<file path="src/rtl/cpu_types_pkg.sv">
// cpu_types_pkg -- shared types for the memory arbiter slice.
//   ramstate_t  : RAM status codes as presented on ramstate.
//   arb_state_t : arbiter FSM states.
//   timer_width : counter width for the optional access timeout
//                 (MEM_ARBITER_TIMEOUT_EN), never narrower than 8 bits.
package cpu_types_pkg;

  typedef enum logic [1:0] {
    FREE   = 2'd0,
    BUSY   = 2'd1,
    ACCESS = 2'd2,
    ERROR  = 2'd3
  } ramstate_t;

  typedef enum logic [1:0] {
    IDLE = 2'd0,
    IACC = 2'd1,
    DACC = 2'd2,
    RESP = 2'd3
  } arb_state_t;

  // Bits needed to count up to limit, with an 8-bit floor.
  function automatic int timer_width(input int limit);
    int w;
    w = $clog2(limit + 1);
    if (w < 8) begin
      w = 8;
    end else begin
      w = w;
    end
    return w;
  endfunction

endpackage

</file>
<file path="src/rtl/mem_arbiter_fsm_if.sv">
// mem_arbiter_fsm_if -- datapath request/response and RAM bus bundle.
//   Datapath side : iREN, iaddr, dREN, dWEN, daddr, dstore -> ihit, iload,
//                   dhit, dload (and memerr with MEM_ARBITER_TIMEOUT_EN).
//   RAM side      : ramREN, ramWEN, ramaddr, ramstore -> ramload, ramstate.
// Modports: master = datapath, slave = arbiter, ram = RAM model.
interface mem_arbiter_fsm_if #(
  parameter int ADDR_W = 32,
  parameter int DATA_W = 32
);
  import cpu_types_pkg::*;

  logic              iREN;
  logic [ADDR_W-1:0] iaddr;
  logic              dREN;
  logic              dWEN;
  logic [ADDR_W-1:0] daddr;
  logic [DATA_W-1:0] dstore;
  logic              ihit;
  logic [DATA_W-1:0] iload;
  logic              dhit;
  logic [DATA_W-1:0] dload;
  logic              ramREN;
  logic              ramWEN;
  logic [ADDR_W-1:0] ramaddr;
  logic [DATA_W-1:0] ramstore;
  logic [DATA_W-1:0] ramload;
  ramstate_t         ramstate;
`ifdef MEM_ARBITER_TIMEOUT_EN
  logic              memerr;
`endif

  modport master (
    output iREN, iaddr, dREN, dWEN, daddr, dstore,
    input  ihit, iload, dhit, dload
`ifdef MEM_ARBITER_TIMEOUT_EN
    , input memerr
`endif
  );

  modport slave (
    input  iREN, iaddr, dREN, dWEN, daddr, dstore, ramload, ramstate,
    output ihit, iload, dhit, dload, ramREN, ramWEN, ramaddr, ramstore
`ifdef MEM_ARBITER_TIMEOUT_EN
    , output memerr
`endif
  );

  modport ram (
    input  ramREN, ramWEN, ramaddr, ramstore,
    output ramload, ramstate
  );

endinterface

</file>
<file path="src/rtl/mem_arbiter_fsm_access_timer.sv">
// access_timer -- cycle counter for the optional access timeout.
// Only built with MEM_ARBITER_TIMEOUT_EN.
//   clk, rst : clock, async active-high reset
//   clear    : zero the count (asserted on the way into an access state)
//   active   : count this cycle (FSM is in an access state)
//   expired  : this cycle is the TIMEOUT-th one spent in the access state
`ifdef MEM_ARBITER_TIMEOUT_EN
module access_timer
  import cpu_types_pkg::*;
#(
  parameter int TIMEOUT = 255
) (
  input  logic clk,
  input  logic rst,
  input  logic clear,
  input  logic active,
  output logic expired
);

  localparam int CNT_W = timer_width(TIMEOUT);

  logic [CNT_W-1:0] count_r;

  // Cycles spent in the current access state.
  always_ff @(posedge clk or posedge rst) begin
    if (rst) begin
      count_r <= '0;
    end else if (clear) begin
      count_r <= '0;
    end else if (active) begin
      count_r <= count_r + CNT_W'(1);
    end else begin
      count_r <= count_r;
    end
  end

  // The count starts at 0 in the first access cycle, so TIMEOUT-1 marks the last one.
  assign expired = active && (count_r == CNT_W'(TIMEOUT - 1));

endmodule
`endif

</file>
<file path="src/rtl/mem_arbiter_fsm.sv">
// mem_arbiter_fsm -- serialises instruction-fetch and data requests onto a
// single-port RAM; data requests win over fetches.
//   CLK, RST : clock (rising edge), async active-high reset
//   bus      : mem_arbiter_fsm_if.slave (datapath requests/hits, RAM bus)
// Optional: MEM_ARBITER_TIMEOUT_EN aborts an access after TIMEOUT cycles
// without ACCESS, returning zero load data with memerr pulsed alongside the hit.
module mem_arbiter_fsm
  import cpu_types_pkg::*;
#(
  parameter int ADDR_W = 32,
  parameter int DATA_W = 32,
  parameter int TIMEOUT = 255
) (
  input  logic             CLK,
  input  logic             RST,
  mem_arbiter_fsm_if.slave bus
);

  arb_state_t        state_r, next_state_s;
  logic              is_data_r, is_data_s;
  logic              req_wen_r, req_wen_s;
  logic [ADDR_W-1:0] addr_r, addr_s;
  logic [DATA_W-1:0] store_r, store_s;
  logic              ram_ren_r, ram_ren_s;
  logic              ram_wen_r, ram_wen_s;
  logic              ihit_r, ihit_s;
  logic              dhit_r, dhit_s;
  logic [DATA_W-1:0] iload_r, iload_s;
  logic [DATA_W-1:0] dload_r, dload_s;
`ifdef MEM_ARBITER_TIMEOUT_EN
  logic              memerr_r, memerr_s;
  logic              timer_clear_s, timer_active_s, timer_expired_s;

  assign timer_clear_s  = (state_r == IDLE) && (next_state_s != IDLE);
  assign timer_active_s = (state_r == IACC) || (state_r == DACC);

  access_timer #(.TIMEOUT(TIMEOUT)) u_access_timer (
    .clk     (CLK),
    .rst     (RST),
    .clear   (timer_clear_s),
    .active  (timer_active_s),
    .expired (timer_expired_s)
  );
`endif

  // Next state and next values of every registered output.
  always_comb begin
    next_state_s = state_r;
    is_data_s    = is_data_r;
    req_wen_s    = req_wen_r;
    addr_s       = addr_r;
    store_s      = store_r;
    ram_ren_s    = ram_ren_r;
    ram_wen_s    = ram_wen_r;
    ihit_s       = 1'b0;
    dhit_s       = 1'b0;
    iload_s      = iload_r;
    dload_s      = dload_r;
`ifdef MEM_ARBITER_TIMEOUT_EN
    memerr_s     = 1'b0;
`endif
    case (state_r)
      IDLE: begin
        if (bus.dWEN) begin
          next_state_s = DACC;
          is_data_s    = 1'b1;
          req_wen_s    = 1'b1;
          addr_s       = bus.daddr;
          store_s      = bus.dstore;
          ram_ren_s    = 1'b0;
          ram_wen_s    = 1'b1;
        end else if (bus.dREN) begin
          next_state_s = DACC;
          is_data_s    = 1'b1;
          req_wen_s    = 1'b0;
          addr_s       = bus.daddr;
          ram_ren_s    = 1'b1;
          ram_wen_s    = 1'b0;
        end else if (bus.iREN) begin
          next_state_s = IACC;
          is_data_s    = 1'b0;
          req_wen_s    = 1'b0;
          addr_s       = bus.iaddr;
          ram_ren_s    = 1'b1;
          ram_wen_s    = 1'b0;
        end else begin
          next_state_s = IDLE;
          ram_ren_s    = 1'b0;
          ram_wen_s    = 1'b0;
        end
      end
      IACC, DACC: begin
        if (bus.ramstate == ACCESS) begin
          next_state_s = RESP;
          ram_ren_s    = 1'b0;
          ram_wen_s    = 1'b0;
          if (is_data_r) begin
            dhit_s = 1'b1;
            if (!req_wen_r) begin
              dload_s = bus.ramload;
            end else begin
              dload_s = dload_r;
            end
          end else begin
            ihit_s  = 1'b1;
            iload_s = bus.ramload;
          end
        end
`ifdef MEM_ARBITER_TIMEOUT_EN
        else if (timer_expired_s) begin
          next_state_s = RESP;
          ram_ren_s    = 1'b0;
          ram_wen_s    = 1'b0;
          memerr_s     = 1'b1;
          if (is_data_r) begin
            dhit_s  = 1'b1;
            dload_s = '0;
          end else begin
            ihit_s  = 1'b1;
            iload_s = '0;
          end
        end
`endif
        else begin
          next_state_s = state_r;
        end
      end
      RESP: begin
        next_state_s = IDLE;
      end
      default: begin
        next_state_s = IDLE;
        ram_ren_s    = 1'b0;
        ram_wen_s    = 1'b0;
      end
    endcase
  end

  // State and output registers.
  always_ff @(posedge CLK or posedge RST) begin
    if (RST) begin
      state_r   <= IDLE;
      is_data_r <= 1'b0;
      req_wen_r <= 1'b0;
      addr_r    <= '0;
      store_r   <= '0;
      ram_ren_r <= 1'b0;
      ram_wen_r <= 1'b0;
      ihit_r    <= 1'b0;
      dhit_r    <= 1'b0;
      iload_r   <= '0;
      dload_r   <= '0;
`ifdef MEM_ARBITER_TIMEOUT_EN
      memerr_r  <= 1'b0;
`endif
    end else begin
      state_r   <= next_state_s;
      is_data_r <= is_data_s;
      req_wen_r <= req_wen_s;
      addr_r    <= addr_s;
      store_r   <= store_s;
      ram_ren_r <= ram_ren_s;
      ram_wen_r <= ram_wen_s;
      ihit_r    <= ihit_s;
      dhit_r    <= dhit_s;
      iload_r   <= iload_s;
      dload_r   <= dload_s;
`ifdef MEM_ARBITER_TIMEOUT_EN
      memerr_r  <= memerr_s;
`endif
    end
  end

  assign bus.ramREN   = ram_ren_r;
  assign bus.ramWEN   = ram_wen_r;
  assign bus.ramaddr  = addr_r;
  assign bus.ramstore = store_r;
  assign bus.ihit     = ihit_r;
  assign bus.dhit     = dhit_r;
  assign bus.iload    = iload_r;
  assign bus.dload    = dload_r;
`ifdef MEM_ARBITER_TIMEOUT_EN
  assign bus.memerr   = memerr_r;
`endif

endmodule

</file>
<file path="src/flat_wrapper.sv">
// flat-port wrapper written by rule: the top's interface ports become plain ports
module mem_arbiter_fsm_flat import cpu_types_pkg::*;
#(
  parameter int ADDR_W = 32,
  parameter int DATA_W = 32,
  parameter int TIMEOUT = 255
)
  (CLK, RST, bus_iREN, bus_iaddr, bus_dREN, bus_dWEN, bus_daddr, bus_dstore, bus_ramload, bus_ramstate, bus_ihit, bus_iload, bus_dhit, bus_dload, bus_ramREN, bus_ramWEN, bus_ramaddr, bus_ramstore);
  mem_arbiter_fsm_if #(.ADDR_W(ADDR_W), .DATA_W(DATA_W)) bus_i ();
  input  logic CLK;
  input  logic RST;
  input wire logic [$bits(bus_i.iREN)-1:0] bus_iREN;
  input wire logic [$bits(bus_i.iaddr)-1:0] bus_iaddr;
  input wire logic [$bits(bus_i.dREN)-1:0] bus_dREN;
  input wire logic [$bits(bus_i.dWEN)-1:0] bus_dWEN;
  input wire logic [$bits(bus_i.daddr)-1:0] bus_daddr;
  input wire logic [$bits(bus_i.dstore)-1:0] bus_dstore;
  input wire logic [$bits(bus_i.ramload)-1:0] bus_ramload;
  input wire logic [$bits(bus_i.ramstate)-1:0] bus_ramstate;
  output wire logic [$bits(bus_i.ihit)-1:0] bus_ihit;
  output wire logic [$bits(bus_i.iload)-1:0] bus_iload;
  output wire logic [$bits(bus_i.dhit)-1:0] bus_dhit;
  output wire logic [$bits(bus_i.dload)-1:0] bus_dload;
  output wire logic [$bits(bus_i.ramREN)-1:0] bus_ramREN;
  output wire logic [$bits(bus_i.ramWEN)-1:0] bus_ramWEN;
  output wire logic [$bits(bus_i.ramaddr)-1:0] bus_ramaddr;
  output wire logic [$bits(bus_i.ramstore)-1:0] bus_ramstore;
  assign bus_i.iREN = bus_iREN;
  assign bus_i.iaddr = bus_iaddr;
  assign bus_i.dREN = bus_dREN;
  assign bus_i.dWEN = bus_dWEN;
  assign bus_i.daddr = bus_daddr;
  assign bus_i.dstore = bus_dstore;
  assign bus_i.ramload = bus_ramload;
  assign bus_i.ramstate = bus_ramstate;
  assign bus_ihit = bus_i.ihit;
  assign bus_iload = bus_i.iload;
  assign bus_dhit = bus_i.dhit;
  assign bus_dload = bus_i.dload;
  assign bus_ramREN = bus_i.ramREN;
  assign bus_ramWEN = bus_i.ramWEN;
  assign bus_ramaddr = bus_i.ramaddr;
  assign bus_ramstore = bus_i.ramstore;
  mem_arbiter_fsm #(.ADDR_W(ADDR_W), .DATA_W(DATA_W), .TIMEOUT(TIMEOUT)) u_core (.CLK(CLK), .RST(RST), .bus(bus_i));
endmodule
</file>
<file path="config.mk">
export PLATFORM = asap7
export DESIGN_NAME = mem_arbiter_fsm_flat
export DESIGN_NICKNAME = d
export VERILOG_FILES = /design/src/rtl/cpu_types_pkg.sv /design/src/rtl/mem_arbiter_fsm_if.sv /design/src/rtl/mem_arbiter_fsm_access_timer.sv /design/src/rtl/mem_arbiter_fsm.sv /design/src/flat_wrapper.sv
export SDC_FILE = /design/constraint.sdc
export NUM_CORES = 1
export LEC_CHECK = 0
export BUFFER_PORTS_ARGS = -buffer_cell BUFx3_ASAP7_75t_R
export CORE_MARGIN = 1.5
export CORE_UTILIZATION = 51
export CORNER = TC
export CTS_CLUSTER_DIAMETER = 8
export CTS_CLUSTER_SIZE = 10
export DETAILED_ROUTE_END_ITERATION = 8
export PLACE_DENSITY = 0.82
export SYNTH_ARGS = -nofsm -noshare
export SYNTH_HDL_FRONTEND = slang
export SYNTH_SLANG_ARGS = --single-unit
</file>
<file path="constraint.sdc">
# times in ps, capacitances in fF
create_clock -name CLK -period 535 [get_ports CLK]
set_input_delay 80.25 -clock CLK [delete_from_list [all_inputs] [get_ports CLK]]
set_output_delay 80.25 -clock CLK [all_outputs]
set_load 10 [all_outputs]
</file>
======== Word-level counts from Yosys, hierarchy flattened ========
Cells that the tools add are included.
word-level totals
  memories ................................ 0
  bits in registers ....................... 136
  ROM bits ................................ 0
  latch bits .............................. 0
  bits in writable memories ............... 0
cells by class
  add/sub/neg operators ................... 0
  shifts and indexed selects .............. 0
  eq/ne operators ......................... 5
  mux-type cells .......................... 26
  reductions and logical operators ........ 9
  magnitude comparators ................... 0
  bitwise logic cells ..................... 2
  div/mod/pow operators ................... 0
  $mul .................................... 0
operators by type and width
  operator                                                count
  2-to-1 mux 32 bit                                       3
  2-to-1 mux 1 bit                                        17
  == test 2 bit (second input constant)                   3
  2-to-1 mux 2 bit                                        3
  case mux 2 bit (3 select lines)                         1
  AND reduction 2 bit                                     3
  case mux 1 bit (2 select lines)                         2
  AND reduction 4 bit                                     1
  AND reduction 3 bit                                     1
  nonzero test 3 bit                                      1
  == test 2 x 1 -> 1 bit (second input constant)          1
  zero test 2 bit                                         1
  inequality test 2 x 1 -> 1 bit (second input constant)  1
  inverter 1 bit                                          2
  nonzero test 2 bit                                      1
  OR reduction 2 bit                                      1

======== Depth between registers and ports, before layout ========
Gate-level depths: netlist of run 1.
  depth in word-level cells ............... 4
  mapped depth ............................ 6
  mapped depth without buffers ............ 4

======== Least setup slack after synthesis of run 1 ========
OpenSTA, ideal clock, no wires.
  kind .................................... register -> register
  start ................................... register u_core.state_r[0]
  end ..................................... register u_core.dload_r[10] (netlist: u_core.bus.dload[10])
  cell stages (with the launch flop) ...... 7
  required time ........................... 516.2 ps
  period minus slack after synthesis ...... 267.2 ps
  arrival ................................. 248.4 ps
  setup slack ............................. 267.8 ps
  cell sequence ........................... DFFASRHQNx1 > XNOR2x1 > OR5x1 > BUFx6f > BUFx12f > NAND2x1 > OA21x2
between the ends
  word-level cells in the longest chain between the ends .. 3
ends and longest elaborated chain
  what                                                            line                    RTL
  from (decl)                                                     mem_arbiter_fsm.sv:19   arb_state_t state_r, next_state_s;
  from (signal assigned)                                          mem_arbiter_fsm.sv:157  state_r <= next_state_s;
  == test 2 x 1 -> 1 bit / == test 2 bit (equally long branches)  mem_arbiter_fsm.sv:62   case (state_r)
  OR reduction 2 bit *                                            mem_arbiter_fsm.sv:62
  AND reduction 4 bit (no line) *                                 n/a
  to (signal assigned)                                            mem_arbiter_fsm.sv:167  dload_r <= dload_s;
  to (decl)                                                       mem_arbiter_fsm.sv:29   logic [DATA_W-1:0] dload_r, dload_s;
Every way passes the cells marked *; elsewhere a longest branch is shown, timed or not.
A chain may end at the register's enable or synchronous reset.

======== Final worst setup path of run 1 ========
  start ................................... register u_core.state_r[0]
  end ..................................... register u_core.addr_r[21] (netlist: u_core.bus.ramaddr[21])
between the ends
  word-level cells in the longest chain between the ends .. 2
ends and longest elaborated chain
  what                           line                    RTL
  zero test 2 bit                mem_arbiter_fsm.sv:62
  AND reduction 2 bit (no line)  n/a
  to (signal assigned)           mem_arbiter_fsm.sv:160  addr_r <= addr_s;
  to (decl)                      mem_arbiter_fsm.sv:22   logic [ADDR_W-1:0] addr_r, addr_s;
No other way between the ends.

==> results of run 1 <==
## final cells by class
class                   count  share of cell area
clock buffers              22              0.0334
clock inverters             9             0.00616
inverters                 139              0.0481
multi-input cells         344               0.254
flip-flops and latches    136               0.404
well taps                  98              0.0224
tie cells                 136              0.0466
repair buffers            271               0.186
## per-stage QoR
step / setup slack, ps / instance area [µm²] / cells
2_1_floorplan: 87.6 / 99.9 / 796
3_3_place_gp: 170 / 123 / 1124
3_5_place_dp: 167 / 123 / 1124
4_1_cts: 162 / 128 / 1155
5_1_grt: 151 / 128 / 1155
6_report: 162 / 128 / 1155
## power by group through the flow
stage / combinational (µW) / clock, µW / sequential [µW]
2_1_floorplan: 971 / 0 / 591
3_3_place_gp: 1240 / 0 / 594
3_5_place_dp: 1250 / 0 / 597
4_1_cts: 1250 / 295 / 591
5_1_grt: 1280 / 304 / 598
6_report: 1240 / 292 / 591
## critical path, delay by kind of cell, from the launching register on
| family | cells | cell delay, ps |
|---|---|---|
| DFF | 1 | 82 |
| and+or+nand+nor | 1 | 87 |
| AOI/OAI and AO/OA | 3 | 188 |
## state kept, by name, summed over array words and instances (netlist names)
signal / cells
u_core.bus.ramREN: 1
u_core.bus.dhit: 1
u_core.bus.ramstore: 32
u_core.bus.ramWEN: 1
u_core.bus.ramaddr: 32
u_core.is_data_r: 1
u_core.state_r: 2
u_core.bus.iload: 32
u_core.req_wen_r: 1
u_core.bus.ihit: 1
u_core.bus.dload: 32
## cell usage after synthesis
cell type	number	area (µm²)
AND2x2_ASAP7_75t_R	4	0.350
AND3x1_ASAP7_75t_R	1	0.0875
AO21x1_ASAP7_75t_R	65	5.69
AO32x1_ASAP7_75t_R	2	0.233
BUFx12f_ASAP7_75t_R	3	0.787
BUFx2_ASAP7_75t_R	28	2.04
BUFx3_ASAP7_75t_R	5	0.437
BUFx4f_ASAP7_75t_R	4	0.467
BUFx6f_ASAP7_75t_R	1	0.146
DFFASRHQNx1_ASAP7_75t_R	136	51.6
INVx1_ASAP7_75t_R	138	6.04
INVx2_ASAP7_75t_R	1	0.0583
MAJx2_ASAP7_75t_R	1	0.131
NAND2x1_ASAP7_75t_R	34	2.97
NOR2x1_ASAP7_75t_R	2	0.175
OA21x2_ASAP7_75t_R	130	13.3
OAI21x1_ASAP7_75t_R	4	0.467
OAI22x1_ASAP7_75t_R	1	0.146
OR2x2_ASAP7_75t_R	65	5.69
OR3x1_ASAP7_75t_R	32	2.80
OR4x1_ASAP7_75t_R	1	0.102
OR5x1_ASAP7_75t_R	1	0.117
TIEHIx1_ASAP7_75t_R	1	0.0437
XNOR2x1_ASAP7_75t_R	1	0.175
## worst min-delay path by stage
stage,from,endpoint,slack (ps),cells past startpoint
floorplan,u_core.bus.ramWEN,u_core.bus.ramWEN,55,1
global placement,u_core.bus.ramWEN,u_core.bus.ramWEN,57,1
detailed placement,u_core.bus.ramWEN,u_core.bus.ramWEN,57,1
CTS,bus_dstore[13],u_core.bus.ramstore[13],16,2
global route,bus_dstore[15],u_core.bus.ramstore[15],12,2
finish,bus_dstore[13],u_core.bus.ramstore[13],18,2
## per-layer routing
layer | GRT usage | vias to the layer above
M4 | 0.0713 | 164
M1 | - | 2689
M7 | 0 | -
M5 | 0.0487 | 0
M2 | 0.206 | 3705
M3 | 0.176 | 605
M6 | 0 | 0
## logic make-up (layout without fill, tap and decap cells)
logic type,count (synthesis),after routing
compound gates,202,202
other cells,1,136
flops,136,136
xor+xnor,1,1
buf+inv,180,441
fa+ha+maj,1,1
simple gates,140,140
==> impl_metrics.toml, run 1 <==
[status]
run_status = "completed"

[timing]
hold-worst-slack_ps = 17.8
setup_viol = 0
slew_viol_final = 0
timing.max_slew.rel_slack = 0.0686
timing_hold_violations_final = 0
fin_setup_tns_ps = 0
finalClockSkew_ps = 4.18
timing.final.crit_period_ps = 373
rsz0062_at_grt = "false"
timing.final.crit_share = 0.698
max_slew.worst_pin.slew_ps = 298
timing.fmax_mhz = 2680

[yosys]
netlist_instances = 661
synthesis.area_um2 = 94.0
postSynthAreaPerCell_um2 = 0.142
post_synth_xor_area_fraction = 0.00186
synth_cell_type_count = 24
yosys_warnings = 1
synth_comb_area_leader = "compound AO/OA/AOI/OAI gates"
seq_area_frac_synth = 0.549
yosys.area_share.simple = 0.131
flip_flop_and_latch_count_after_synthesis = 136
synth_adder_area_share = 0.00140
synth_compound_gate_area_share = 0.211

[final_layout]
syn_to_final_growth_pct = 35.9
post_route_cells_drive_above_1_share = 0.477
layout.nets = 1180
insertedDiodeCount = 0
layout.cells.most_common = "BUFx3_ASAP7_75t_R"
nFillCells = 967
post_route_utilization = 0.712
final-seq-area_um2 = 51.6
most-common-layout-cells = "270 x BUFx3_ASAP7_75t_R, 137 x INVx1_ASAP7_75t_R, 136 x DFFASRHQNx1_ASAP7_75t_R, 136 x TIEHIx1_ASAP7_75t_R, 130 x OA21x2_ASAP7_75t_R"
multiInputGateArea_um2 = 32.4

[route]
drt_first_pass_iters = 4
detail_route.wirelength.m2_um = 762
drt-initial-drc-count = 117
m4_length_um = 377
wl_per_cell_um = 2.00
m3_length_um = 1000
route.top_layer_used = "M5"
drc = 0
post_drt_via_cell_ratio = 6.20
final_antenna_net_count = 0
postRouteWirelength_um = 2310
via_count = 7163

[power_and_ir_drop]
p_switching_uw = 987
power.ir.vdd_worst_v = 0.00414
share_comb_of_total_power = 0.585
total_power_uw = 2130
power.share.clock = 0.137
power.leakage_uw = 0.0970
p_per_area_mw_per_mm2 = 16700
intPower_uw = 1140
seq_power_share = 0.278
switching_share = 0.464

[run]
drv.max_cap_violation_count = 0

[worst_hold_path]
hold_path.class = "input port to flop"

[clock_network]
cts_setup_buffers = 0
number_of_hold_buffers_added_after_cts = 0
cts_max_path_buffers = 2
cts_buffers = 17
clk_latency_ps = 82
htreeDepth = 4
cts_tree = "done"
cts_root_buf = "BUFx4_ASAP7_75t_R"
cts_repair_resize_count = 0
cts.sinks = 136
path_clk_slew_ps = 15

[global_route]
pin_count_of_the_biggest_net_entering_global_routing = 103
gr-total-overflow = 0
grt_pass1_wl_um = 3570
grt_pass1_vias = 6736
groute.usage.overall = 0.101

[worst_setup_path]
critPathCaptureType = "flop"
critPathRequiredTime_ps = 610
worst-path-max-fanout = 38
cpMaxStageDelayCell = "OAI21x1_ASAP7_75t_R"
r2r_setup_slack_ps = 162
worst_ep_arrival_time_ps = 448
worstPathCellList = "AND2x2, OAI21x1, AO21x1, OA21x2"
timing.rr.start = "u_core.state_r[0]"
start_kind = "flop"
critical_path.endpoint = "u_core.bus.ramaddr[21]"
worst_path_largest_cell_delay_ps = 124
regToRegEndpoint = "u_core.bus.ramaddr[21]"
critPathKind = "flop to flop"
r2r_cells = 4
worstSetupStartpoint = "u_core.state_r[0]"

[floorplan]
dieArea_um2 = 275
core.rowCount = 49
floorplan.die.height_um = 16.6
placeableCoreArea_um2 = 179
die-width_um = 16.6
initial_utilization = 0.524
top_level_ports = 267

[place]
hpwl_um = 1720
place_congestion = 0.572
number_of_input_and_output_port_buffers_inserted = 266
Power figures use the tool's default switching activity.
==> inputs of run 2 (changes only) <==
--- a/config.mk
+++ b/config.mk
@@ -7,12 +7,12 @@
 export LEC_CHECK = 0
 export BUFFER_PORTS_ARGS = -buffer_cell BUFx3_ASAP7_75t_R
 export CORE_MARGIN = 1.5
-export CORE_UTILIZATION = 51
+export CORE_UTILIZATION = 46
 export CORNER = TC
 export CTS_CLUSTER_DIAMETER = 8
 export CTS_CLUSTER_SIZE = 10
 export DETAILED_ROUTE_END_ITERATION = 8
-export PLACE_DENSITY = 0.82
+export PLACE_DENSITY = 0.78
 export SYNTH_ARGS = -nofsm -noshare
 export SYNTH_HDL_FRONTEND = slang
 export SYNTH_SLANG_ARGS = --single-unit
==> constraint.sdc (replaced) <==
# times in ps, capacitances in fF
create_clock -name CLK -period 335 [get_ports CLK]
set_input_delay 50.25 -clock CLK [delete_from_list [all_inputs] [get_ports CLK]]
set_output_delay 50.25 -clock CLK [all_outputs]
set_load 10 [all_outputs]
==> impl_metrics.toml, run 2 (same netlist as run 1, synthesis figures left out) <==
[status]
run_status = "completed"

[final_layout]
nFillCells = 1045
post_route_cells_drive_above_1_share = 0.517
most-common-layout-cells = "276 x BUFx3_ASAP7_75t_R, 137 x INVx1_ASAP7_75t_R, 136 x DFFASRHQNx1_ASAP7_75t_R, 136 x TIEHIx1_ASAP7_75t_R, 130 x OA21x2_ASAP7_75t_R"
layout.nets = 1268
insertedDiodeCount = 0
layout.cells.most_common = "BUFx3_ASAP7_75t_R"
multiInputGateArea_um2 = 32.4
syn_to_final_growth_pct = 43.6
finalInstanceArea_um2 = 135
final-seq-area_um2 = 51.6

[worst_setup_path]
worst_ep_arrival_time_ps = 372
critPathRequiredTime_ps = 397
start_kind = "flop"
worstPathCellList = "XNOR2x1, OR5x1, BUFx6f, NAND2x1, OA21x2"
worst-path-max-fanout = 64
r2r_setup_slack_ps = 25
cpMaxStageDelayCell = "DFFASRHQNx1_ASAP7_75t_R"
timing.rr.start = "u_core.state_r[1]"
worst_path_largest_cell_delay_ps = 81
critPathKind = "flop to flop"
worst_path_dominant_cell_family = "flip-flops"
cp_num_buf_inv = 1
worstSetupStartpoint = "u_core.state_r[1]"
critPathCaptureType = "flop"

[clock_network]
cts_buffers = 17
cts_root_buf = "BUFx4_ASAP7_75t_R"
cts_tree = "done"
path_clk_slew_ps = 17
clk_latency_ps = 82
htreeDepth = 4
cts_max_path_buffers = 2
cts.sinks = 136

[worst_hold_path]
hold_path.class = "input port to flop"
hold_sp = "bus_dstore[7]"

[timing]
max_slew.worst_pin.slew_ps = 218
worst_setup_margin_ps = 24.7
finalClockSkew_ps = 4.45
slew_viol_final = 0
setup_viol = 0
timing.final.crit_share = 0.926
timing_hold_violations_final = 0
timing.fmax_mhz = 3220
rsz0062_at_grt = "false"
timing.max_slew.rel_slack = 0.319
timing.final.crit_period_ps = 310
fin_setup_tns_ps = 0

[place]
hpwl_um = 1800
pre_cts_slack_ps = 37.6
place_area_um2 = 124
number_of_input_and_output_port_buffers_inserted = 266
place_congestion = 0.570

[floorplan]
dieArea_um2 = 299
core.rowCount = 52
top_level_ports = 267
die-width_um = 17.3
placeableCoreArea_um2 = 200
floorplan.die.height_um = 17.3
initial_utilization = 0.469

[route]
drt_first_pass_iters = 4
drt-initial-drc-count = 109
post_drt_via_cell_ratio = 6.07
postRouteWirelength_um = 2410
drc = 0
final_antenna_net_count = 0
wl_per_cell_um = 1.93
via_count = 7584

[global_route]
grt_pass1_wl_um = 3720
groute.usage.overall = 0.0962
gr-total-overflow = 0
grt_pass1_vias = 7048
pin_count_of_the_biggest_net_entering_global_routing = 65

[power_and_ir_drop]
power.leakage_uw = 0.104
total_power_uw = 3430
power.ir.vdd_worst_v = 0.00691
p_per_area_mw_per_mm2 = 25400

[run]
drv.max_cap_violation_count = 0
-- run 2: final timing paths --
path | end | cells after the start
min in group asynchronous | u_core.bus.iload[4] | 3
worst min-delay path | u_core.bus.ramstore[7] | 3
worst min register to register | u_core.bus.ramWEN | 1
max in group asynchronous | u_core.bus.ramstore[19] | 4
worst max-delay path | u_core.bus.dload[3] | 5
worst max register to register | u_core.bus.dload[3] | 5
-- run 2: area by class of cell --
cell class,instances,area share
timing repair buffer,359,0.227
tap,104,0.0225
sequential,136,0.382
inverter,139,0.0455
multi-input combinational,344,0.240
clock buffer,21,0.0291
tie,136,0.0441
clock inverter,11,0.00951
-- run 2: routing by layer --
layer | wire length, µm | track usage | vias up | share of wire
M5 | 109 | 0.0329 | 0 | 0.045
M2 | 835 | 0.204 | 3970 | 0.35
M3 | 1030 | 0.171 | 620 | 0.43
M7 | 0 | 0 | - | 0
M6 | 0 | 0 | 0 | 0
M1 | - | - | 2866 | -
M4 | 435 | 0.0711 | 128 | 0.18
-- run 2: report_power, final --
group	switching, µW	internal [µW]
Clock	209	257
Sequential	96.2	843
Combinational	1300	728
-- run 2: timing repair --
item / CTS / global route
gates resized for setup: 0 / 0
hold buffers: 69 / 9
endpoints found under the hold margin: 120 / 9
setup buffers: 0 / 0
endpoints found under the setup margin: 0 / 0
-- run 2: per-stage QoR --
step                      utilization  std cells  hold slack [ps]
final                           0.674       1250             4.96
after global routing            0.674       1250           0.0312
after CTS                       0.671       1241             1.22
after detailed placement        0.620       1140             57.7
after global placement          0.620       1140             57.2
after floorplan                     -        796             55.1
-- run 2: worst register-to-register path: stages (launching register included) --
cell	delay (ps)
DFFASRHQNx1_ASAP7_75t_R	81
XNOR2x1_ASAP7_75t_R	36
OR5x1_ASAP7_75t_R	53
BUFx6f_ASAP7_75t_R	42
NAND2x1_ASAP7_75t_R	53
OA21x2_ASAP7_75t_R	26
==> inputs of run 3 (changes only) <==
--- a/config.mk
+++ b/config.mk
@@ -7,12 +7,13 @@
 export LEC_CHECK = 0
 export BUFFER_PORTS_ARGS = -buffer_cell BUFx3_ASAP7_75t_R
 export CORE_MARGIN = 1.5
-export CORE_UTILIZATION = 46
+export CORE_UTILIZATION = 47
 export CORNER = TC
+export CTS_BUF_LIST = BUFx4_ASAP7_75t_R
 export CTS_CLUSTER_DIAMETER = 8
 export CTS_CLUSTER_SIZE = 10
 export DETAILED_ROUTE_END_ITERATION = 8
-export PLACE_DENSITY = 0.78
+export PLACE_DENSITY = 0.79
 export SYNTH_ARGS = -nofsm -noshare
 export SYNTH_HDL_FRONTEND = slang
 export SYNTH_SLANG_ARGS = --single-unit
==> impl_metrics.toml, run 3 (same netlist as run 1, synthesis figures left out) <==
[status]
run_status = "completed"

[timing]
timing.final.crit_period_ps = 313
hold-worst-slack_ps = 7.66
setup_viol = 0
timing_hold_violations_final = 0
fin_setup_tns_ps = 0
timing.max_slew.rel_slack = 0.505
timing.final.crit_share = 0.935
timing.fmax_mhz = 3190
slew_viol_final = 0
rsz0062_at_grt = "false"
max_slew.worst_pin.slew_ps = 158
finalClockSkew_ps = 4.28

[global_route]
global_route.usage.m3 = 0.182
groute.usage.overall = 0.0979
pin_count_of_the_biggest_net_entering_global_routing = 65
grt_pass1_wl_um = 3750
m4_usage = 0.0566
globalRoute.busiestLayer = "M2"
grt_pass1_vias = 7229
globalRoutem2Util = 0.202
gr-total-overflow = 0

[floorplan]
core.rowCount = 51
dieArea_um2 = 294
top_level_ports = 267
die-width_um = 17.1
floorplan.die.height_um = 17.1
placeableCoreArea_um2 = 194
initial_utilization = 0.484

[power_and_ir_drop]
p_per_area_mw_per_mm2 = 24700
power.leakage_uw = 0.0991
power.ir.vdd_worst_v = 0.00654

[route]
postRouteWirelength_um = 2390
drt-initial-drc-count = 118
via_count = 7544
post_drt_via_cell_ratio = 6.11
drt_first_pass_iters = 3
drc = 0
wl_per_cell_um = 1.94
final_antenna_net_count = 0

[final_layout]
post_route_cells_drive_above_1_share = 0.511
insertedDiodeCount = 0
syn_to_final_growth_pct = 39.9
finish.cell_count_without_fillers = 1234
nFillCells = 1028
layout.cells.most_common = "BUFx3_ASAP7_75t_R"
most-common-layout-cells = "274 x BUFx3_ASAP7_75t_R, 137 x INVx1_ASAP7_75t_R, 136 x DFFASRHQNx1_ASAP7_75t_R, 136 x TIEHIx1_ASAP7_75t_R, 130 x OA21x2_ASAP7_75t_R"
layout.nets = 1255

[place]
place_congestion = 0.563
hpwl_um = 1740
numPlacedInstances = 1135
number_of_input_and_output_port_buffers_inserted = 266

[clock_network]
cts_max_path_buffers = 2
cts.sinks = 136
cts_root_buf = "BUFx4_ASAP7_75t_R"
path_clk_slew_ps = 23
cts_buffers = 17
cts_tree = "done"
htreeDepth = 4
clk_latency_ps = 73

[worst_hold_path]
hold_path.class = "input port to flop"

[worst_setup_path]
start_kind = "flop"
critPathRequiredTime_ps = 390
critPathCaptureType = "flop"
worst-path-max-fanout = 64
critPathKind = "flop to flop"
worst_ep_arrival_time_ps = 368

[run]
drv.max_cap_violation_count = 0
-- run 3: cell count changes in the layout (fill, tap and decap cells not counted), sizes merged --
cell     previous run  this run
CKINVDC             1         0
BUF               380       364
INV               149       152
-- run 3: final cells by class --
cell class              instances  area (µm²)  area share
clock buffers                  18        1.84      0.0140
well taps                     102        2.97      0.0226
multi-input cells             344        32.4       0.246
repair buffers                346        29.6       0.225
inverters                     139        6.14      0.0467
clock inverters                13        1.02     0.00776
tie cells                     136        5.95      0.0453
flip-flops and latches        136        51.6       0.392
-- run 3: report_power, final --
part | internal, µW | switching [µW] | total (µW)
sequential | 838 | 98.2 | 937
combinational | 722 | 1290 | 2010
clock | 112 | 182 | 294
-- run 3: per-layer routing --
metal / share of wire / routed length, µm / vias to the layer above
M3: 0.45 / 1080 / 588
M1: - / - / 2839
M5: 0.065 / 155 / 0
M7: 0 / 0 / -
M4: 0.14 / 346 / 157
M2: 0.34 / 813 / 3960
M6: 0 / 0 / 0
-- run 3: worst paths after layout --
path,from,to,slack [ps],cells after the start
max in group asynchronous,RST,u_core.bus.ramstore[1],184,4
min,bus_dWEN,u_core.bus.ramREN,8,3
max reg2reg,u_core.state_r[1],u_core.bus.dload[1],22,5
min in group asynchronous,RST,u_core.bus.iload[1],10,3
min reg2reg,u_core.bus.ramWEN,u_core.bus.ramWEN,57,1
max,u_core.state_r[1],u_core.bus.dload[1],22,5
-- run 3: critical path, stage by stage (launching register included) --
cell and delay [ps]:
DFFASRHQNx1_ASAP7_75t_R 84, XNOR2x1_ASAP7_75t_R 36, OR5x1_ASAP7_75t_R 53, BUFx6f_ASAP7_75t_R 37, NAND2x1_ASAP7_75t_R 29, OA21x2_ASAP7_75t_R 25
-- run 3: what timing repair did --
item	4_1_cts	5_1_grt
setup buffers	0	0
endpoints found under the hold margin	91	1
endpoints found under the setup margin	0	0
resized for setup	0	0
hold buffers	66	2
-- run 3: through the flow --
stage,instance area (µm²),total power [µW],utilization,worst slack [ps]
after detailed placement,124,2950,0.637,42.6
after CTS,131,3260,0.677,37.4
after global routing,131,3340,0.677,14.5
final,131,3240,0.677,21.7
after floorplan,99.9,2490,-,67.8
after global placement,124,2940,0.637,47.5
